[config.mk]
export PLATFORM = asap7
export DESIGN_NAME = simplecpu_param
export DESIGN_NICKNAME = d
export VERILOG_FILES = /design/src/rtl/simplecpu_param.sv
export SDC_FILE = /design/constraint.sdc
export NUM_CORES = 1
export LEC_CHECK = 0
export ABC_AREA = 1
export BUFFER_PORTS_ARGS = -buffer_cell BUFx3_ASAP7_75t_R
export CORE_ASPECT_RATIO = 1.2
export CORE_UTILIZATION = 55
export CORNER = BC
export CTS_CLUSTER_SIZE = 8
export DETAILED_ROUTE_END_ITERATION = 10
export MAX_ROUTING_LAYER = M5
export PLACE_DENSITY = 0.82
export SLEW_MARGIN = 20
export SYNTH_ARGS = -nofsm -noshare
export SYNTH_HDL_FRONTEND = slang
export SYNTH_SLANG_ARGS = --single-unit
[constraint.sdc]
# times in ps, capacitances in fF
create_clock -name clk -period 280 [get_ports clk]
set_input_delay 0 -clock clk [delete_from_list [all_inputs] [get_ports clk]]
set_output_delay 0 -clock clk [all_outputs]
set_load 1 [all_outputs]
[src/rtl/simplecpu_param.sv]
// simplecpu_param: parametrised accumulator CPU.
// The IDLE/FETCH/EXEC/ALU/HALT state machine runs a program from an on-chip
// word memory that is filled through the program-load port.
// Optional feature: define SIMPLECPU_STEP_EN to add the `step` input and a
// PAUSE state. In PAUSE the CPU waits between instructions for a step pulse.
module simplecpu_param #(
  parameter int DATA_W = 8,
  parameter int ADDR_W = 4
) (
  input  logic              clk,
  input  logic              reset,
  input  logic              load_ram,
  input  logic [ADDR_W-1:0] load_addr,
  input  logic [DATA_W-1:0] load_data,
  input  logic              run,
`ifdef SIMPLECPU_STEP_EN
  input  logic              step,
`endif
  output logic [DATA_W-1:0] out_data,
  output logic              out_valid,
  output logic              halted,
  output logic [ADDR_W-1:0] pc,
  output logic              flag_zero,
  output logic              flag_carry
);

  localparam int DEPTH = 2 ** ADDR_W;

  localparam logic [2:0] S_IDLE  = 3'd0;
  localparam logic [2:0] S_FETCH = 3'd1;
  localparam logic [2:0] S_EXEC  = 3'd2;
  localparam logic [2:0] S_ALU   = 3'd3;
  localparam logic [2:0] S_HALT  = 3'd4;
`ifdef SIMPLECPU_STEP_EN
  localparam logic [2:0] S_PAUSE = 3'd5;
  // Where a completed instruction goes: wait for a step pulse.
  localparam logic [2:0] S_DONE  = S_PAUSE;
`else
  // Where a completed instruction goes: straight to the next fetch.
  localparam logic [2:0] S_DONE  = S_FETCH;
`endif

  localparam logic [3:0] OP_NOP = 4'h0;
  localparam logic [3:0] OP_LDA = 4'h1;
  localparam logic [3:0] OP_ADD = 4'h2;
  localparam logic [3:0] OP_SUB = 4'h3;
  localparam logic [3:0] OP_STA = 4'h4;
  localparam logic [3:0] OP_LDI = 4'h5;
  localparam logic [3:0] OP_JMP = 4'h6;
  localparam logic [3:0] OP_JZ  = 4'h7;
  localparam logic [3:0] OP_OUT = 4'h8;
  localparam logic [3:0] OP_HLT = 4'h9;
  localparam logic [3:0] OP_JC  = 4'hA;

  logic [2:0]        state_q, state_d;
  logic [ADDR_W-1:0] pc_q, pc_d;
  logic [DATA_W-1:0] a_q, a_d;
  logic [DATA_W-1:0] b_q, b_d;
  logic [3:0]        ir_op_q, ir_op_d;
  logic [ADDR_W-1:0] ir_arg_q, ir_arg_d;
  logic              z_q, z_d;
  logic              c_q, c_d;
  logic [DATA_W-1:0] out_data_q, out_data_d;
  logic              out_valid_q, out_valid_d;

  logic [DATA_W-1:0] mem [DEPTH];
  logic              mem_we;
  logic [ADDR_W-1:0] mem_waddr;
  logic [DATA_W-1:0] mem_wdata;

  logic [ADDR_W-1:0] pc_inc;
  logic [DATA_W-1:0] operand_word;
  logic              is_sub;
  logic [DATA_W-1:0] alu_b;
  logic [DATA_W:0]   alu_sum;

  // Asynchronous read of the operand word; a write shows up on the next cycle.
  assign operand_word = mem[ir_arg_q];
  assign pc_inc       = pc_q + ADDR_W'(1);

  // SUB is computed as A + ~B + 1, so the carry out means "no borrow".
  assign is_sub  = (ir_op_q == OP_SUB);
  assign alu_b   = is_sub ? ~b_q : b_q;
  assign alu_sum = {1'b0, a_q} + {1'b0, alu_b} + {{DATA_W{1'b0}}, is_sub};

  // Next-state and datapath decode for every state of the machine.
  always_comb begin
    // NOTE: every signal gets a default before the case, so no path can leave
    // a value unassigned and infer a latch.
    state_d     = state_q;
    pc_d        = pc_q;
    a_d         = a_q;
    b_d         = b_q;
    ir_op_d     = ir_op_q;
    ir_arg_d    = ir_arg_q;
    z_d         = z_q;
    c_d         = c_q;
    out_data_d  = out_data_q;
    out_valid_d = 1'b0;
    mem_we      = 1'b0;
    mem_waddr   = load_addr;
    mem_wdata   = load_data;

    case (state_q)
      S_IDLE: begin
        mem_we = load_ram;
        if (run) state_d = S_FETCH;
      end

      S_FETCH: begin
        // Only the opcode and operand fields are kept; the middle bits are dropped.
        ir_op_d  = mem[pc_q][DATA_W-1 -: 4];
        ir_arg_d = mem[pc_q][ADDR_W-1:0];
        state_d  = S_EXEC;
      end

      S_EXEC: begin
        case (ir_op_q)
          OP_LDA: begin
            a_d     = operand_word;
            pc_d    = pc_inc;
            state_d = S_DONE;
          end
          OP_ADD, OP_SUB: begin
            b_d     = operand_word;
            state_d = S_ALU;
          end
          OP_STA: begin
            mem_we    = 1'b1;
            mem_waddr = ir_arg_q;
            mem_wdata = a_q;
            pc_d      = pc_inc;
            state_d   = S_DONE;
          end
          OP_LDI: begin
            a_d     = DATA_W'(ir_arg_q);
            pc_d    = pc_inc;
            state_d = S_DONE;
          end
          OP_JMP: begin
            pc_d    = ir_arg_q;
            state_d = S_DONE;
          end
          OP_JZ: begin
            pc_d    = z_q ? ir_arg_q : pc_inc;
            state_d = S_DONE;
          end
          OP_JC: begin
            pc_d    = c_q ? ir_arg_q : pc_inc;
            state_d = S_DONE;
          end
          OP_OUT: begin
            out_data_d  = a_q;
            out_valid_d = 1'b1;
            pc_d        = pc_inc;
            state_d     = S_DONE;
          end
          OP_HLT: begin
            state_d = S_HALT;
          end
          OP_NOP: begin
            pc_d    = pc_inc;
            state_d = S_DONE;
          end
          default: begin
            // Opcodes B..F behave as NOP.
            pc_d    = pc_inc;
            state_d = S_DONE;
          end
        endcase
      end

      S_ALU: begin
        a_d     = alu_sum[DATA_W-1:0];
        c_d     = alu_sum[DATA_W];
        z_d     = (alu_sum[DATA_W-1:0] == '0);
        pc_d    = pc_inc;
        state_d = S_DONE;
      end

      S_HALT: begin
        mem_we = load_ram;
        if (run) begin
          pc_d    = '0;
          a_d     = '0;
          b_d     = '0;
          z_d     = 1'b0;
          c_d     = 1'b0;
          state_d = S_FETCH;
        end
      end

`ifdef SIMPLECPU_STEP_EN
      S_PAUSE: begin
        if (step) state_d = S_FETCH;
      end
`endif

      default: state_d = S_IDLE;
    endcase
  end

  // Architectural registers with synchronous active-high reset.
  always_ff @(posedge clk) begin
    // NOTE: non-blocking assignments keep every flop sampling pre-edge values,
    // independent of statement order.
    if (reset) begin
      state_q     <= S_IDLE;
      pc_q        <= '0;
      a_q         <= '0;
      b_q         <= '0;
      ir_op_q     <= '0;
      ir_arg_q    <= '0;
      z_q         <= 1'b0;
      c_q         <= 1'b0;
      out_data_q  <= '0;
      out_valid_q <= 1'b0;
    end else begin
      state_q     <= state_d;
      pc_q        <= pc_d;
      a_q         <= a_d;
      b_q         <= b_d;
      ir_op_q     <= ir_op_d;
      ir_arg_q    <= ir_arg_d;
      z_q         <= z_d;
      c_q         <= c_d;
      out_data_q  <= out_data_d;
      out_valid_q <= out_valid_d;
    end
  end

  // Program/data memory write port, shared by STA and the load port.
  always_ff @(posedge clk) begin
    // NOTE: memory has no reset on purpose; a loaded program survives reset
    // and the array maps onto plain RAM.
    if (mem_we) mem[mem_waddr] <= mem_wdata;
  end

  assign out_data   = out_data_q;
  assign out_valid  = out_valid_q;
  assign halted     = (state_q == S_HALT);
  assign pc         = pc_q;
  assign flag_zero  = z_q;
  assign flag_carry = c_q;

endmodule
[asap7_excerpts/config.mk]
# Excerpt of asap7/config.mk
# The design's config.mk overrides what is set with ?=.
export DONT_USE_CELLS          = *x1p*_ASAP7* *xp*_ASAP7*
export DONT_USE_CELLS          += SDF* ICG*
export MIN_ROUTING_LAYER       ?= M2
export MIN_CLK_ROUTING_LAYER   ?= M4
export MAX_ROUTING_LAYER       ?= M7
[asap7_excerpts/tech.lef]
# Excerpt of asap7/lef/asap7_tech_1x_201209.lef
LAYER M1
  TYPE ROUTING ;
  DIRECTION VERTICAL ;
  PITCH 0.036 ;
  WIDTH 0.018 ;
END M1
LAYER M2
  TYPE ROUTING ;
  DIRECTION HORIZONTAL ;
  WIDTH 0.018 ;
  PITCH 0.045 0.036 ;
END M2
LAYER M3
  TYPE ROUTING ;
  DIRECTION VERTICAL ;
  PITCH 0.036 ;
  WIDTH 0.018 ;
END M3
LAYER M4
  TYPE ROUTING ;
  DIRECTION HORIZONTAL ;
  PITCH 0.048 ;
  WIDTH 0.024 ;
END M4
LAYER M5
  TYPE ROUTING ;
  DIRECTION VERTICAL ;
  PITCH 0.048 ;
  WIDTH 0.024 ;
END M5
LAYER M6
  TYPE ROUTING ;
  DIRECTION HORIZONTAL ;
  PITCH 0.064 ;
  WIDTH 0.032 ;
END M6
LAYER M7
  TYPE ROUTING ;
  DIRECTION VERTICAL ;
  PITCH 0.064 ;
  WIDTH 0.032 ;
  TYPE ROUTING ;
  DIRECTION VERTICAL ;
END M7
# Excerpt of asap7/lef/asap7sc7p5t_28_R_1x_220121a.lef
SITE asap7sc7p5t
  CLASS CORE ;
  SIZE 0.054 BY 0.270 ;
END asap7sc7p5t
[asap7_excerpts/setRC.tcl]
# Excerpt of asap7/setRC.tcl
# kohm/um and fF/um, for estimates until the routed wires are extracted.
set_layer_rc -layer M2 -resistance 4.62311E-02 -capacitance 1.84542E-01
set_layer_rc -layer M3 -resistance 3.63251E-02 -capacitance 1.53955E-01
set_layer_rc -layer M4 -resistance 2.03083E-02 -capacitance 1.89434E-01
set_layer_rc -layer M5 -resistance 1.93005E-02 -capacitance 1.71593E-01
set_layer_rc -layer M6 -resistance 1.18619E-02 -capacitance 1.76146E-01
set_layer_rc -layer M7 -resistance 1.25311E-02 -capacitance 1.47030E-01
set_wire_rc -signal -resistance 3.23151E-02 -capacitance 1.73323E-01
set_wire_rc -clock -resistance 5.13971E-02 -capacitance 1.44549E-01
[asap7_excerpts/cells.lib]
/* An excerpt, not the whole library; the values are those that the flow read. It holds, for a
   selection of cell families, the type with the most instances after synthesis of run 1. It also
   covers part of the worst setup path after layout of run 1. Some of that path's arcs have their
   delay table, with only the index points near the path's slews and loads. Units and nominal
   conditions, the same in each file, are given once. Other cells, attributes and tables are
   omitted. */
/* asap7/lib/NLDM/asap7sc7p5t_AO_RVT_FF_nldm_211120.lib.gz */
library (asap7sc7p5t_AO_RVT_FF_nldm_211120) {
  delay_model : table_lookup;
  capacitive_load_unit (1,ff);
  leakage_power_unit : "1pW";
  time_unit : "1ps";
  voltage_unit : "1V";
  input_threshold_pct_fall : 50;
  input_threshold_pct_rise : 50;
  nom_temperature : 0;
  nom_voltage : 0.77;
  output_threshold_pct_fall : 50;
  output_threshold_pct_rise : 50;
  slew_lower_threshold_pct_fall : 10;
  slew_lower_threshold_pct_rise : 10;
  slew_upper_threshold_pct_fall : 90;
  slew_upper_threshold_pct_rise : 90;
  operating_conditions (PVT_0P77V_0C) {
    process : 1;
    temperature : 0;
    voltage : 0.77;
  }
  lu_table_template (delay_template_7x7_x1) {
    variable_1 : input_net_transition;
    variable_2 : total_output_net_capacitance;
  }
  cell (AO21x1_ASAP7_75t_R) {
    area : 0.08748;
    leakage_power () {
      value : 82.0151;
    }
    pin (Y) {
      direction : output;
      function : "(A1 * A2) + (B)";
      timing () {
        related_pin : "A1";
        timing_sense : positive_unate;
        timing_type : combinational;
        cell_rise (delay_template_7x7_x1) {
          index_1 ("5, 10, 20");
          index_2 ("1.44, 2.88");
          values ( \
            "14.5756, 18.6417", \
            "15.4555, 19.5162", \
            "16.9478, 21.0517" \
          );
        }
      }
    }
    pin (A1) {
      direction : input;
      capacitance : 0.620008;
      rise_capacitance : 0.620008;
      fall_capacitance : 0.611597;
    }
    pin (A2) {
      direction : input;
      capacitance : 0.634173;
      rise_capacitance : 0.634173;
      fall_capacitance : 0.634001;
    }
    pin (B) {
      direction : input;
      capacitance : 0.634463;
      rise_capacitance : 0.626818;
      fall_capacitance : 0.634463;
    }
  }
}
/* asap7/lib/NLDM/asap7sc7p5t_INVBUF_RVT_FF_nldm_220122.lib.gz */
library (asap7sc7p5t_INVBUF_RVT_FF_nldm_211120) {
  lu_table_template (delay_template_7x7_x1) {
    variable_1 : input_net_transition;
    variable_2 : total_output_net_capacitance;
  }
  cell (INVx4_ASAP7_75t_R) {
    area : 0.08748;
    pin (Y) {
      direction : output;
      function : "!A";
      timing () {
        related_pin : "A";
        timing_sense : negative_unate;
        timing_type : combinational;
        cell_rise (delay_template_7x7_x1) {
          index_1 ("20, 40");
          index_2 ("2.88, 5.76, 11.52");
          values ( \
            "8.36715, 11.3592, 15.9754", \
            "11.0882, 15.041, 21.2557" \
          );
        }
      }
    }
    pin (A) {
      direction : input;
      capacitance : 2.5933;
      rise_capacitance : 2.5933;
      fall_capacitance : 2.58961;
    }
  }
}
/* asap7/lib/NLDM/asap7sc7p5t_OA_RVT_FF_nldm_211120.lib.gz */
library (asap7sc7p5t_OA_RVT_FF_nldm_211120) {
  lu_table_template (delay_template_7x7_x1) {
    variable_1 : input_net_transition;
    variable_2 : total_output_net_capacitance;
  }
  cell (OA21x2_ASAP7_75t_R) {
    area : 0.10206;
    leakage_power () {
      value : 118.393;
    }
    pin (Y) {
      direction : output;
      function : "(A1 * B) + (A2 * B)";
      timing () {
        related_pin : "A2";
        timing_sense : positive_unate;
        timing_type : combinational;
        cell_rise (delay_template_7x7_x1) {
          index_1 ("40, 80, 160");
          index_2 ("1.44, 2.88");
          values ( \
            "23.0486, 25.6471", \
            "27.9889, 30.6304", \
            "34.1235, 36.9987" \
          );
        }
      }
    }
    pin (A1) {
      direction : input;
      capacitance : 0.618357;
      rise_capacitance : 0.61012;
      fall_capacitance : 0.618357;
    }
    pin (A2) {
      direction : input;
      capacitance : 0.64849;
      rise_capacitance : 0.64849;
      fall_capacitance : 0.648421;
    }
    pin (B) {
      direction : input;
      capacitance : 0.636321;
      rise_capacitance : 0.636321;
      fall_capacitance : 0.629252;
    }
  }
}
/* asap7/lib/NLDM/asap7sc7p5t_SIMPLE_RVT_FF_nldm_211120.lib.gz */
library (asap7sc7p5t_SIMPLE_RVT_FF_nldm_250407) {
  lu_table_template (delay_template_7x7) {
    variable_1 : input_net_transition;
    variable_2 : total_output_net_capacitance;
  }
  cell (AND2x4_ASAP7_75t_R) {
    area : 0.1458;
    pin (Y) {
      direction : output;
      function : "(A * B)";
      timing () {
        related_pin : "A";
        timing_sense : positive_unate;
        timing_type : combinational;
        cell_fall (delay_template_7x7) {
          index_1 ("5, 10, 20");
          index_2 ("5.76, 11.52");
          values ( \
            "16.503, 20.3198", \
            "18.202, 22.021", \
            "21.5035, 25.3264" \
          );
        }
      }
    }
    pin (A) {
      direction : input;
      capacitance : 1.12829;
      rise_capacitance : 1.12829;
      fall_capacitance : 1.10568;
    }
    pin (B) {
      direction : input;
      capacitance : 1.0873;
      rise_capacitance : 1.08537;
      fall_capacitance : 1.0873;
    }
  }
  cell (NAND2x1_ASAP7_75t_R) {
    area : 0.08748;
    cell_leakage_power : 73.0228;
    leakage_power () {
      value : 73.0228;
    }
    pin (Y) {
      direction : output;
      function : "(!A) + (!B)";
    }
    pin (A) {
      direction : input;
      capacitance : 1.07898;
      rise_capacitance : 1.07898;
      fall_capacitance : 1.04531;
    }
    pin (B) {
      direction : input;
      capacitance : 1.08055;
      rise_capacitance : 1.07894;
      fall_capacitance : 1.08055;
    }
  }
  cell (NAND2x2_ASAP7_75t_R) {
    area : 0.1458;
    pin (Y) {
      direction : output;
      function : "(!A) + (!B)";
      timing () {
        related_pin : "A";
        timing_sense : negative_unate;
        timing_type : combinational;
        cell_rise (delay_template_7x7) {
          index_1 ("10, 20, 40");
          index_2 ("1.44, 2.88, 5.76, 11.52, 23.04, 46.08");
          values ( \
            "9.34862, 11.3785, 15.3199, 23.0438, 38.3531, 68.8662", \
            "12.2252, 14.6549, 18.7669, 26.515, 41.8539, 72.3806", \
            "16.3774, 19.5022, 24.8643, 33.517, 48.88, 79.4439" \
          );
        }
      }
    }
    pin (A) {
      direction : input;
      capacitance : 2.09909;
      rise_capacitance : 2.09909;
      fall_capacitance : 2.03619;
    }
    pin (B) {
      direction : input;
      capacitance : 2.22176;
      rise_capacitance : 2.21795;
      fall_capacitance : 2.22176;
    }
  }
  cell (NOR2x2_ASAP7_75t_R) {
    area : 0.1458;
    pin (Y) {
      direction : output;
      function : "(!A * !B)";
      timing () {
        related_pin : "B";
        timing_sense : negative_unate;
        timing_type : combinational;
        cell_fall (delay_template_7x7) {
          index_1 ("5, 10, 20, 40, 80");
          index_2 ("2.88, 5.76, 11.52, 23.04, 46.08");
          values ( \
            "7.70801, 11.1926, 17.9782, 31.4243, 58.2218", \
            "9.18673, 12.7118, 19.545, 33.0224, 59.8424", \
            "11.553, 15.7468, 22.679, 36.2024, 63.0602", \
            "14.6501, 20.1329, 28.7236, 42.6161, 69.531", \
            "18.793, 26.023, 37.358, 54.6758, 82.4575" \
          );
        }
      }
    }
    pin (A) {
      direction : input;
      capacitance : 2.10831;
      rise_capacitance : 2.03878;
      fall_capacitance : 2.10831;
    }
    pin (B) {
      direction : input;
      capacitance : 2.22658;
      rise_capacitance : 2.22658;
      fall_capacitance : 2.22236;
    }
  }
}
/* asap7/lib/NLDM/asap7sc7p5t_SEQ_RVT_FF_nldm_220123.lib */
library (asap7sc7p5t_SEQ_RVT_FF_nldm_220123) {
  lu_table_template (delay_template_7x7) {
    variable_1 : input_net_transition;
    variable_2 : total_output_net_capacitance;
  }
  cell (DFFHQNx1_ASAP7_75t_R) {
    area : 0.2916;
    leakage_power () {
      value : 150.698;
    }
    pin (QN) {
      direction : output;
      function : "IQN";
    }
    pin (CLK) {
      direction : input;
      capacitance : 0.52201;
      rise_capacitance : 0.517449;
      fall_capacitance : 0.52201;
    }
    pin (D) {
      direction : input;
      capacitance : 0.62135;
      rise_capacitance : 0.62135;
      fall_capacitance : 0.619256;
    }
    ff (IQN,IQNN) {
      clocked_on : "CLK";
      next_state : "!D";
    }
  }
  cell (DFFHQNx2_ASAP7_75t_R) {
    area : 0.30618;
    pin (QN) {
      direction : output;
      function : "IQN";
      timing () {
        related_pin : "CLK";
        timing_sense : non_unate;
        timing_type : rising_edge;
        cell_fall (delay_template_7x7) {
          index_1 ("5, 10, 20");
          index_2 ("5.76, 11.52, 23.04");
          values ( \
            "50.5164, 60.307, 76.102", \
            "52.0612, 61.8517, 77.669", \
            "54.794, 64.5851, 80.403" \
          );
        }
      }
    }
    pin (CLK) {
      direction : input;
      capacitance : 0.521959;
      rise_capacitance : 0.517415;
      fall_capacitance : 0.521959;
    }
    pin (D) {
      direction : input;
      capacitance : 0.621553;
      rise_capacitance : 0.621553;
      fall_capacitance : 0.619432;
    }
    ff (IQN,IQNN) {
      clocked_on : "CLK";
      next_state : "!D";
    }
  }
}
Word level (Yosys, flattened, before mapping) --
Memory sizes are Yosys's and may differ from the RTL's. A register that Yosys moved wholly into a read port is not among the register bits. Cells that the tools add are included.
Word-level totals: input bits 16, register bits 34, memory bits (writable) 128, memories kept 1, output and inout bits 16
Memories:
- mem | depth 16, width 8, read ports 2, clocked after memory_dff 1, wr ports 1, RTL line 66 | logic [DATA_W-1:0] mem [DEPTH];
Operators by class: reductions and logical operators 14, bitwise gates (word level) 2, $add $sub $neg 3, equal/unequal tests 19, multiplexer cells 26
Operators by type and width (count):
- $mux 8 | 5
- $pmux 8 s2 | 2
- $pmux 8 s3 | 1
- $mux 4 | 5
- $eq 4x3->1 const B | 4
- $pmux 4 s4 | 1
- $eq 4x4->1 const B | 3
- $pmux 3 s4 | 1
- $pmux 4 s3 | 1
- $add 8x8->9 | 1
- $add 9x1->9 | 1
- $reduce_and 3->1 | 3
- $eq 4x2->1 const B | 2
- $logic_not 8->1 | 1
- $not 8->8 | 1
- $eq 3x2->1 const B | 2
- $ne 2x2->1 const B | 3
- $pmux 1 s2 | 3
- $pmux 3 s2 | 1
- $reduce_or 2->1 | 3
- $mux 1 | 5
- $add 4x1->4 const B | 1
- $eq 4x1->1 const B | 1
- $reduce_and 2->1 | 2
- 10 further kinds | 11

Longest topological paths before layout --
Gate-level depths: netlist of run 1.
word-level depth 6, depth in mapped cells 14

Worst setup path before layout of run 1 --
No wires, ideal clock.
kind register -> register, start register ir_op_q[3], read port of mem, end register a_q[6], stages on the path, launching flop included 12, path slack -11.2 ps, setup time 15.0 ps, data arrival time 276.2 ps, clock period less this slack 291.2 ps, cell sequence DFFHQNx1 > NAND2x1 > NOR2x2 > AOI21x1 > FAx1 > INVx1 > OAI21x1 > NAND2x1 > OAI21x1 > XNOR2x2 > NOR2x1 > OA21x2
On the way: cells in the longest elaborated chain, start to end 5, elaborated cells on any way between the ends 10, classes of those cells 2 x add/sub; 4 x eq/ne; 3 x mux; 1 x reduce/logical
RTL lines:
- from (decl) | RTL line 59 | logic [3:0] ir_op_q, ir_op_d;
- $eq 4x2->1 | RTL line 82 | assign is_sub = (ir_op_q == OP_SUB);
- $mux 8 | RTL line 83 | assign alu_b = is_sub ? ~b_q : b_q;
- $add 8x8->9 | RTL line 84 | assign alu_sum = {1'b0, a_q} + {1'b0, alu_b} + {{DATA_W{1'b0}}, is_sub};
- $add 9x1->9 | RTL line 84
- $pmux 8 s3 | RTL line 104 | case (state_q)
- to (signal assigned) | RTL line 210 | a_q <= '0;
- to (signal assigned) | RTL line 221 | a_q <= a_d;
- to (decl) | RTL line 57 | logic [DATA_W-1:0] a_q, a_d;
Several ways; a longest one is shown, not always the timed one. A chain may end at the register's enable or synchronous reset.

Worst setup path in the final report of run 1 --
start register ir_op_q[3], read port of mem, end memory mem[3][5]
On the way: cells in the longest elaborated chain, start to end 5, elaborated cells on any way between the ends 9, classes of those cells 1 x eq/ne; 8 x mux
RTL lines:
- $eq 4x3->1 (*) | RTL line 118 | case (ir_op_q)
- $mux 1 | RTL line 118
- $pmux 1 s2 | RTL line 104
- $mux 1 | RTL line 236 | if (mem_we) mem[mem_waddr] <= mem_wdata;
- $mux 1 (not written as such) | RTL line 236
- to (decl) | RTL line 66
Mark *: on every way between the ends. The rest lies on a longest branch, timed or not.

Cells and area after synthesis of run 1, for the excerpt's cell types --
Cells by type:
- AO21x1 | count 333, area 29.131 sq um
- NAND2x1 | count 172, area 15.047 sq um
- DFFHQNx1 | count 170, area 49.572 sq um
- OA21x2 | count 169, area 17.248 sq um
- NAND2x2 | count 19, area 2.770 sq um
- NOR2x2 | count 9, area 1.312 sq um
- AND2x4 | count 2, area 0.292 sq um
- INVx4 | count 2, area 0.175 sq um
- types not in the excerpt (27) | count 411, area 37.879 sq um
- all cells | count 1287, area 153.425 sq um

Cell delays on the worst setup path of the routed design of run 1 --
Loads are pin plus wire capacitance. Wire resistance can move a delay away from a plain table lookup.
Start of the path: kind register -> register, clock arrival at the launching flip-flop 67.1 ps
Arc by arc:
- DFFHQNx2 | timing arc CLK -> QN, transitions rise -> fall, input wire delay 0.0 ps, input slew 15.6 ps, load capacitance 7.22 fF, arc delay 55.9 ps, output arrival 123.0 ps
- INVx4 | timing arc A -> Y, transitions fall -> rise, input wire delay 0.2 ps, input slew 33.1 ps, load capacitance 3.00 fF, arc delay 10.2 ps, output arrival 133.5 ps
- NOR2x2 | timing arc B -> Y, transitions rise -> fall, input wire delay 0.2 ps, input slew 12.3 ps, load capacitance 3.83 fF, arc delay 10.9 ps, output arrival 144.5 ps
- AND3x4 | timing arc A -> Y, transitions fall -> fall, input wire delay 0.1 ps, input slew 22.3 ps, load capacitance 2.68 fF, arc delay 22.4 ps, output arrival 167.1 ps
- AND2x4 | timing arc A -> Y, transitions fall -> fall, input wire delay 0.1 ps, input slew 9.0 ps, load capacitance 6.75 fF, arc delay 18.1 ps, output arrival 185.3 ps
- INVx6 | timing arc A -> Y, transitions fall -> rise, input wire delay 1.0 ps, input slew 13.0 ps, load capacitance 13.18 fF, arc delay 10.8 ps, output arrival 197.1 ps
- AO21x1 | timing arc A1 -> Y, transitions rise -> rise, input wire delay 1.1 ps, input slew 18.2 ps, load capacitance 1.93 fF, arc delay 18.0 ps, output arrival 216.2 ps
- INVx1 | timing arc A -> Y, transitions rise -> fall, input wire delay 0.1 ps, input slew 15.0 ps, load capacitance 2.21 fF, arc delay 11.0 ps, output arrival 227.3 ps
- NAND2x2 | timing arc A -> Y, transitions fall -> rise, input wire delay 0.2 ps, input slew 14.7 ps, load capacitance 4.62 fF, arc delay 15.2 ps, output arrival 242.7 ps
- NOR2x2 | timing arc B -> Y, transitions rise -> fall, input wire delay 0.3 ps, input slew 21.0 ps, load capacitance 12.06 fF, arc delay 23.2 ps, output arrival 266.2 ps
- NAND2x2 | timing arc A -> Y, transitions fall -> rise, input wire delay 1.0 ps, input slew 37.5 ps, load capacitance 16.75 fF, arc delay 37.1 ps, output arrival 304.3 ps
- OA21x2 | timing arc A2 -> Y, transitions rise -> rise, input wire delay 5.6 ps, input slew 64.8 ps, load capacitance 0.73 fF, arc delay 24.8 ps, output arrival 334.7 ps
End of the path: data arrival time 334.8 ps, data required time 335.3 ps, path slack 0.5 ps

==> results of run 1 <==
==> flip-flops by register name, indices dropped and copies added, names as in the netlist <==
signal and count:
a_q 8, out_valid 1, ir_op_q 4, state_q 3, out_data 8, pc 4, b_q 8, flag_zero 1
mem 128, ir_arg_q 4, flag_carry 1
==> layer usage <==
layer,GRT usage,up-vias
M1,-,4463
M2,0.262,6424
M3,0.276,829
M4,0.0231,61
M5,0.0238,0
M6,-,0
M7,-,-
==> metrics by stage <==
stage	power, mW	instance area, um^2	setup TNS, ps
global route	4.04	167	-115
finish	3.96	167	0
floorplan	2.80	153	0
CTS	3.94	165	0
detailed placement	2.95	156	0
global placement	2.94	156	0
==> worst max-delay path by stage <==
stage	cells past startpoint	slack [ps]	to	start
after global routing	9	-5	mem[12][0]	ir_op_q[3]
after CTS	12	3	mem[0][7]	ir_op_q[3]
after floorplan	13	2	a_q[6]	ir_op_q[1]
after detailed placement	12	2	mem[12][1]	ir_op_q[3]
after global placement	12	6	mem[12][6]	ir_op_q[3]
final	11	0.5	mem[3][5]	ir_op_q[3]
==> repair_timing <==
action                                  CTS  global route
setup buffers                             0             9
hold endpoints to repair                135             0
resized for setup                         0            10
hold buffers                             24             0
endpoints found under the setup margin    0            86
==> power by group <==
part           switching (mW)  leakage (nW)  internal (mW)
clock                   0.392          6.19          0.608
sequential              0.243          25.1           1.34
combinational           0.623          79.3          0.754
total                    1.26           111           2.70
==> critical path, stage by stage (launching register included) <==
cell and delay (ps):
DFFHQNx2 56, INVx4 10, NOR2x2 11, AND3x4 22, AND2x4 18, INVx6 11
AO21x1 18, INVx1 11, NAND2x2 15, NOR2x2 23, NAND2x2 37, OA21x2 25
==> layout make-up <==
cell class                 instances  area, um^2
fill                            1431         108
multi-input combinational        952        93.1
sequential                       170        49.6
timing repair buffer             106        9.65
clock buffer                      24        5.74
tap                              134        3.91
inverter                          77        3.57
clock inverter                     7       0.933
==> cell families after synthesis <==
logic type / Yosys count / share of synthesized area
AOI/OAI and AO/OA: 597 / 0.379
xor gates and xnor gates: 7 / 0.00732
adders and majority gates: 1 / 0.00133
buffers and inverters: 168 / 0.0739
DFF: 170 / 0.323
and+or+nand+nor: 344 / 0.215
==> placed cells by master (no fill, tap or decap), types with 16 or more instances in the layout <==
| cell | n |
|---|---|
| AO21x1 | 333 |
| NAND2x1 | 171 |
| BUFx3 | 69 |
| NOR2x1 | 43 |
| AND2x2 | 36 |
| OAI21x1 | 26 |
| OA21x2 | 169 |
| AND3x1 | 41 |
| BUFx2 | 25 |
| AOI21x1 | 52 |
| DFFHQNx1 | 166 |
| NAND2x2 | 23 |
| BUFx10 | 16 |
| INVx1 | 71 |
==> reports/results.ini, run 1 <==
[setup_path]
critPathMaxFanout=16
reg2reg_depth=11
worstReg2RegStart=ir_op_q[3]
start_kind=register
worstSetupEndpointType=register
cp.required_ps=335
cp.arrival_ps=335
r2r_end=mem[3][5]
timing.reg2reg.setup_slack_ps=0.5
worstSetupPathType=reg2reg

[clocking]
clockBufferDepth=2
clk_transition_reported_paths_ps=16
htree_levels=4
clk_latency_ps=67
tritoncts=built
clock-sinks=170
cts_buffers=17
clockRootBuffer=BUFx4

[grt]
grt_pass1_wl_um=5440
grt-ovfl-total=0
first_global_vias=10500
grt_usage=0.158
grt_start_max_net_pins=69

[sta]
drv_slew=0
max_freq_ghz=3.58
slew_headroom=0.468
setup_slack_ps=0.504
final-setup-viol-count=0
fin_crit_ps=279
hold_viol_final=0
timing.final.crit_share=0.998
rsz0062_at_grt=yes
holdWs_ps=1.78
fin_skew_ps=6.63
tightest_slew_ps=170

[synth]
yosysWarnings=1
synth_top_area_share=0.323
ys_top_cells_by_area=DFFHQNx1 (32%), AO21x1 (19%), OA21x2 (11%), NAND2x1 (9.8%), AOI21x1 (4.0%)
ys_ff_latch=170
avgSynthCellArea_um2=0.119
ys_seq_area_frac=0.323
synth-main-ff-cell=DFFHQNx1
synth_top_cell_by_area=DFFHQNx1
syn_area_um2=153
ys_top_cells_by_count=AO21x1 (333), NAND2x1 (172), DFFHQNx1 (170)
async_flop_share=0
synthDistinctLibCells=35
synth_nets=1304
syn_inst=1287
yosysMostFrequentCell=AO21x1

[finish]
drive_gt1_frac=0.296
nets=1341
stdcell_count=1470
utilization=0.607
diodes=0
syn_to_final_growth_pct=8.56

[placement]
dpl.hpwl_um=2440
port-buffer-count=31
dp.cells=1402
dp_slack_ps=1.63
gp_congestion=0.643

[hold_path]
hold_class=in2reg
whs_endpoint=mem[12][6]
hold-path-cell-count=5
hp-start=load_data[6]

[floorplan]
core-area_um2=274
die_area_um2=350
fp.dieH_um=20.3
io_pins=32
die_x_um=17.2
rows=67
start_util=0.559

[power]
ir_drop_uv=7100
leakage_nw=111
power.density_mw_per_mm2=23800

[detailed_routing]
ant_nets=0
routed_wirelength_um=3620
route.m4.wl_um=418
drtPass1Iterations=4
routed_via_density=8.01
drtIter0Drc=300
drc=0
wl_per_cell_um=2.46
wl_m3_um=1960
routed.top_layer=M5
vias=11800
wl_m2_um=1170

[flow_run]
maxCapViolations=0

[status]
status=finished, final reports clean

No activity file was read; power rests on OpenSTA's default activity.
==> run 2, diff against run 1 <==
- CORE_UTILIZATION: 55 -> 40
- PLACE_DENSITY: 0.82 -> 0.65
==> reports/results.ini, run 2 (same netlist as run 1, synthesis figures left out) <==
[sta]
timing.final.crit_share=1.03  ; +0.0363
drv_slew=0  ; unchanged
hold_viol_final=42  ; +42
fin_skew_ps=27.5  ; +20.9 ps
slew_headroom=0.444  ; -0.0242
finalSetupTns_ps=-86.1  ; -86.1 ps
final-setup-viol-count=27  ; +27
setup_slack_ps=-9.66  ; -10.2 ps
max_freq_ghz=3.45  ; -3.5%
holdWs_ps=-7.52  ; -9.30 ps
tightest_slew_ps=178  ; +7.73 ps
fin_crit_ps=290  ; +10.2 ps

[detailed_routing]
vias=11700  ; -0.97%
ant_nets=0  ; unchanged
drc=0  ; unchanged
drtPass1Iterations=4  ; unchanged
wl_per_cell_um=2.54  ; +3.2%
routed_via_density=7.70  ; -3.8%
routed_wirelength_um=3850  ; +6.2%
drtIter0Drc=232  ; -23%

[clocking]
clock-sinks=170  ; unchanged
clockBufferDepth=2  ; unchanged
tritoncts=built
htree_levels=4  ; unchanged
clk_transition_reported_paths_ps=12  ; -4 ps
clockRootBuffer=BUFx8
clk_latency_ps=79  ; +12 ps
cts_buffers=17  ; unchanged

[floorplan]
die_area_um2=466  ; +33%
start_util=0.404  ; -0.155
fp.dieH_um=23.5  ; +16%
rows=79  ; +18%
io_pins=32  ; unchanged
die_x_um=19.9  ; +15%
core-area_um2=380  ; +38%

[setup_path]
cp.required_ps=325  ; -10 ps
critPathMaxFanout=14  ; -2
worstSetupPathType=reg2reg
cp.arrival_ps=335  ; about the same
worstSetupEndpointType=register
start_kind=register

[status]
status=finished, violations left
violations=negative hold slack, negative setup slack

[finish]
final_cell_mix=AO21x1 (333), NAND2x1 (170), OA21x2 (169)
utilization=0.451  ; -0.156
diodes=0  ; unchanged
largest_reg_flops=128  ; unchanged
stdcell_count=1514  ; +3.0%
nets=1360  ; +1.4%
layout_commonest_cell=AO21x1
top_register=mem
syn_to_final_growth_pct=11.7
drive_gt1_frac=0.309  ; +0.0126

[grt]
grt_start_max_net_pins=69  ; unchanged
first_global_vias=10100  ; -3.8%
grt-ovfl-total=0  ; unchanged
grt_usage=0.128  ; -0.0309
grt_pass1_wl_um=5640  ; +3.7%

[flow_run]
maxCapViolations=0  ; unchanged

[power]
power.switching_mw=1.28  ; +1.7%
p_int_mw=2.95  ; +9.2%
power.density_mw_per_mm2=24700  ; +3.9%
power_frac_seq=0.374  ; -0.026
sw_frac_of_total=0.303  ; -0.0151
leakage_nw=116  ; +4.9%
combPwrFrac=0.328  ; -0.020
p_clk_frac=0.298  ; +0.046
ir_drop_uv=7070  ; -0.31%

[placement]
port-buffer-count=31  ; unchanged
dp.cells=1430  ; +2.0%
dpl.hpwl_um=2570  ; +5.4%
gp_congestion=0.666  ; +3.6%

[hold_path]
hold_class=in2reg

==> run 2: changes by cell type in the layout (fill, tap and decap cells not counted), moves of 2 or more <==
cell	before	now
BUFx16f	0	16
BUFx2	25	22
DFFHQNx1	166	164
BUFx10	16	0
NAND2x2	23	27
BUFx3	69	83
INVx6	3	0
DFFHQNx2	4	6
BUFx6f	12	20
==> run 2: final timing paths <==
kind | start | endpoint | slack [ps] | cells after the start
max reg2reg | ir_op_q[3] | mem[14][4] | -10 | 11
min reg2reg | out_data[0] | out_data[0] | 37 | 1
max | ir_op_q[3] | mem[14][4] | -10 | 11
min | run | state_q[2] | -8 | 7
==> run 2: power by group through the flow <==
stage | clock (mW) | sequential (mW) | combinational, mW
floorplan | 0 | 1.57 | 1.22
global placement | 0 | 1.61 | 1.34
detailed placement | 0 | 1.61 | 1.35
CTS | 1.25 | 1.58 | 1.36
global route | 1.30 | 1.60 | 1.44
finish | 1.26 | 1.58 | 1.39
==> run 2: routing by layer <==
| layer | part of all wire | track usage | wire length [um] |
|---|---|---|---|
| M7 | 0 | - | 0 |
| M6 | 0 | - | 0 |
| M5 | 0.013 | 0.0172 | 49 |
| M4 | 0.082 | 0.0176 | 315 |
| M3 | 0.52 | 0.207 | 2020 |
| M2 | 0.38 | 0.231 | 1460 |
==> run 2: what timing repair did <==
item                                    in CTS  in global routing
endpoints found under the setup margin       0                121
setup buffers                                0                 27
hold buffers                                17                  2
gates resized for setup                      0                 11
hold endpoints to repair                   123                  5
==> run 2: cell type report <==
| cell class | count | area [um^2] |
|---|---|---|
| fill | 1892 | 209 |
| sequential | 170 | 49.7 |
| clock buffer | 28 | 8.06 |
| tap | 158 | 4.61 |
| clock inverter | 4 | 0.350 |
| inverter | 77 | 3.56 |
| timing repair buffer | 122 | 11.6 |
| multi-input combinational | 955 | 93.5 |
==> run 2: worst max-delay path: stages, from the launching register on <==
cell	delay, ps
DFFHQNx2	52
INVx4	8
NOR2x2	11
AND3x2	26
AND2x4	18
NOR2x1	8
AO21x1	30
NOR2x2	34
NAND2x2	13
BUFx6f	20
NAND2x1	11
OA21x2	16
==> run 2: stage by stage <==
| stage | worst slack, ps | total power [mW] | instance area [um^2] |
|---|---|---|---|
| CTS | 3.09 | 4.19 | 167 |
| floorplan | 1.77 | 2.80 | 153 |
| global placement | 4.58 | 2.95 | 157 |
| finish | -9.66 | 4.23 | 171 |
| detailed placement | 1.12 | 2.96 | 157 |
| global route | -10.8 | 4.34 | 171 |
==> run 3, diff against run 2 <==
- ABC_AREA: 1 -> 0
==> reports/results.ini, run 3 <==
[synth]
synth_nets=1249  ; -4.2%
yosysMostFrequentCell=NAND2x1
avgSynthCellArea_um2=0.122  ; +2.0%
synth_fa_ha_area_frac=0.00136  ; +0.0000328
async_flop_share=0  ; unchanged
syn_area_um2=150  ; -2.4%
ys_ff_latch=170  ; unchanged
ys_top_cells_by_count=NAND2x1 (219), DFFHQNx1 (170), OA21x2 (157)
synth_xor_area_frac=0.0225  ; +0.0152
synth_comb_area_leader=compound AO/OA/AOI/OAI gates
synth_top_area_share=0.331  ; +0.00796
synth_top_cell_by_area=DFFHQNx1
ys_seq_area_frac=0.331  ; +0.00796
yosysWarnings=1  ; unchanged
ys_top_cells_by_area=DFFHQNx1 (33%), NAND2x1 (13%), OA21x2 (11%), OA211x2 (9.0%), AO221x1 (3.9%)
syn_inst=1232  ; -4.3%
synth-compound-area-share=0.300  ; -0.0793
synthSimpleGateAreaFrac=0.250  ; +0.0347
synthDistinctLibCells=37  ; +5.7%
synth-main-ff-cell=DFFHQNx1

[finish]
diodes=0  ; unchanged
fin_area_um2=162  ; -5.3%
top_register=mem
largest_reg_flops=128  ; unchanged
multi_input_area_um2=86.0  ; -8.1%
syn_to_final_growth_pct=8.40
area.sequential_um2=49.6  ; about the same
final_cell_mix=NAND2x1 (219), DFFHQNx1 (168), OA21x2 (157)
layout_commonest_cell=NAND2x1
stdcell_count=1428  ; -5.7%
drive_gt1_frac=0.407  ; +0.0982
nFillCells=1824  ; -3.6%
nets=1276  ; -6.2%

[grt]
first_global_vias=9853  ; -2.7%
grt_pass1_wl_um=5490  ; -2.7%
grt-ovfl-total=0  ; unchanged
grt_start_max_net_pins=52  ; -25%
grt_usage=0.127  ; -0.000979

[setup_path]
max_stage_delay_ps=43  ; -9 ps
cp.required_ps=337  ; +12 ps
critPathMostFrequentCell=XNOR2x2
worstSetupPathType=reg2reg
timing.reg2reg.setup_slack_ps=6  ; +16 ps
crit_path_start=ir_op_q[3]
worstReg2RegStart=ir_op_q[3]
cp_cell_sequence=AND2x4 > AND2x4 > XNOR2x2 > FAx1 > XNOR2x2 > XNOR2x2 > OR5x1 > INVx1 > AND5x1 > AO21x1
cpMaxStageDelayCell=DFFHQNx2
cp.arrival_ps=330  ; -5 ps
start_kind=register
critPathMaxFanout=4  ; -10
worstSetupEndpointType=register

[detailed_routing]
drc=0  ; unchanged
routed_wirelength_um=3630  ; -5.7%
drtIter0Drc=371  ; +60%
routed_via_density=7.80  ; +1.2%
wl_per_cell_um=2.54  ; about the same
drtPass1Iterations=4  ; unchanged
ant_nets=0  ; unchanged
vias=11100  ; -4.5%

[placement]
gp_congestion=0.683  ; +2.5%
dp.cells=1372  ; -4.1%
dpl.hpwl_um=2460  ; -4.5%
placed_cell_area_um2=154  ; -2.0%
port-buffer-count=31  ; unchanged

[sta]
hold_viol_final=0  ; -100%
holdWs_ps=2.93  ; +10.5 ps
max_freq_ghz=3.66  ; +5.9%
drv_slew=0  ; unchanged
tightest_slew_ps=150  ; -28.3 ps
timing.final.crit_share=0.977  ; -0.0577
finalSetupTns_ps=0  ; +86.1 ps
slew_headroom=0.532  ; +0.0884
fin_skew_ps=4.00  ; -23.5 ps
final-setup-viol-count=0  ; -100%
fin_crit_ps=274  ; -16.2 ps
rsz0062_at_grt=no

[clocking]
cts_buffers=17  ; unchanged
cts_setup_buffers=0  ; unchanged
clockRootBuffer=BUFx4
clockBufferDepth=2  ; unchanged
clock-sinks=170  ; unchanged
clk_latency_ps=65  ; -14 ps
clk_transition_reported_paths_ps=15  ; +3 ps
tritoncts=built
htree_levels=4  ; unchanged
postCtsResizedCells=0  ; unchanged

[power]
power.density_mw_per_mm2=23200  ; -6.0%
sw_frac_of_total=0.312  ; +0.00936
leakage_nw=112  ; -3.2%
ir_drop_uv=5290  ; -25%
p_int_mw=2.59  ; -12%
combPwrFrac=0.344  ; +0.016
fin_total_pwr_mw=3.77  ; -11%
p_clk_frac=0.238  ; -0.060
power.switching_mw=1.18  ; -8.2%
power_frac_seq=0.418  ; +0.044

[hold_path]
hold_class=in2reg
hp-start=load_data[0]

[floorplan]
core-area_um2=371  ; -2.5%
start_util=0.404  ; about the same
die_area_um2=456  ; -2.2%
die_x_um=19.7  ; -1.1%
fp.dieH_um=23.2  ; -1.1%
io_pins=32  ; unchanged
rows=78  ; -1.3%

[status]
status=finished, final reports clean

[flow_run]
maxCapViolations=0  ; unchanged

==> run 3: cell count changes in the layout (fill, tap and decap cells not counted), sizes merged, moves of 12 or more <==
| cell | previous run | this run |
|---|---|---|
| OA211 | 0 | 116 |
| OA21 | 169 | 157 |
| NAND2 | 197 | 219 |
| AOI21 | 52 | 6 |
| XNOR2 | 2 | 16 |
| OR3 | 1 | 66 |
| AO221 | 4 | 41 |
| OR2 | 2 | 23 |
| NAND3 | 14 | 0 |
| AO21 | 333 | 57 |
| OAI21 | 26 | 9 |
| AND3 | 42 | 29 |
| NOR2 | 52 | 33 |
| INV | 81 | 109 |
==> run 3: path summary, 6_finish.rpt <==
| check | endpoint | cells past startpoint |
|---|---|---|
| worst max-delay path | flag_zero | 10 |
| worst min-delay path | mem[10][0] | 5 |
| worst max register to register | flag_zero | 10 |
| worst min register to register | mem[4][3] | 2 |
==> run 3: timing repair <==
action,in CTS,in global routing
endpoints found under the hold margin,145,0
setup endpoints to repair,0,1
hold buffers,24,0
==> run 3: logic make-up after synthesis <==
kind of cell,after synthesis
xor gates and xnor gates,21
adders and majority gates,1
buffers and inverters,213
and+or+nand+nor,422
AOI/OAI and AO/OA,405
DFF,170
==> run 3: critical path: cells and delay by family, from the launching register on <==
kind	cells	cell delay (ps)
buffers and inverters	1	7
adder cells (fa/ha/maj)	1	29
AO/OA/AOI/OAI	1	13
AND/OR/NAND/NOR	4	91
XOR/XNOR	3	79
flip-flops	1	43
==> run 3: cell type report <==
cell class,count,area share
Multi-Input combinational cell,849,0.530
Sequential cell,170,0.306
Timing Repair Buffer,120,0.0704
Clock buffer,21,0.0280
Tap cell,156,0.0280
Inverter,101,0.0274
Clock inverter,11,0.0109
==> run 3: through the flow <==
step	setup WS, ps	utilization
floorplan	-6.35	-
global placement	6.94	0.416
detailed placement	3.95	0.416
CTS	5.72	0.438
global route	0.920	0.438
finish	6.50	0.438
==> run 3: power groups by stage <==
stage,combinational (mW),sequential [mW],clock [mW]
2_1_floorplan,1.16,1.58,0
3_3_place_gp,1.27,1.61,0
3_5_place_dp,1.28,1.61,0
4_1_cts,1.29,1.58,0.904
5_1_grt,1.35,1.59,0.930
6_report,1.30,1.58,0.897
==> run 3: routing by layer <==
layer  track usage  wire [um]
M5          0.0202         65
M7               -          0
M6               -          0
M3           0.212       1890
M4          0.0192        285
M2           0.217       1390
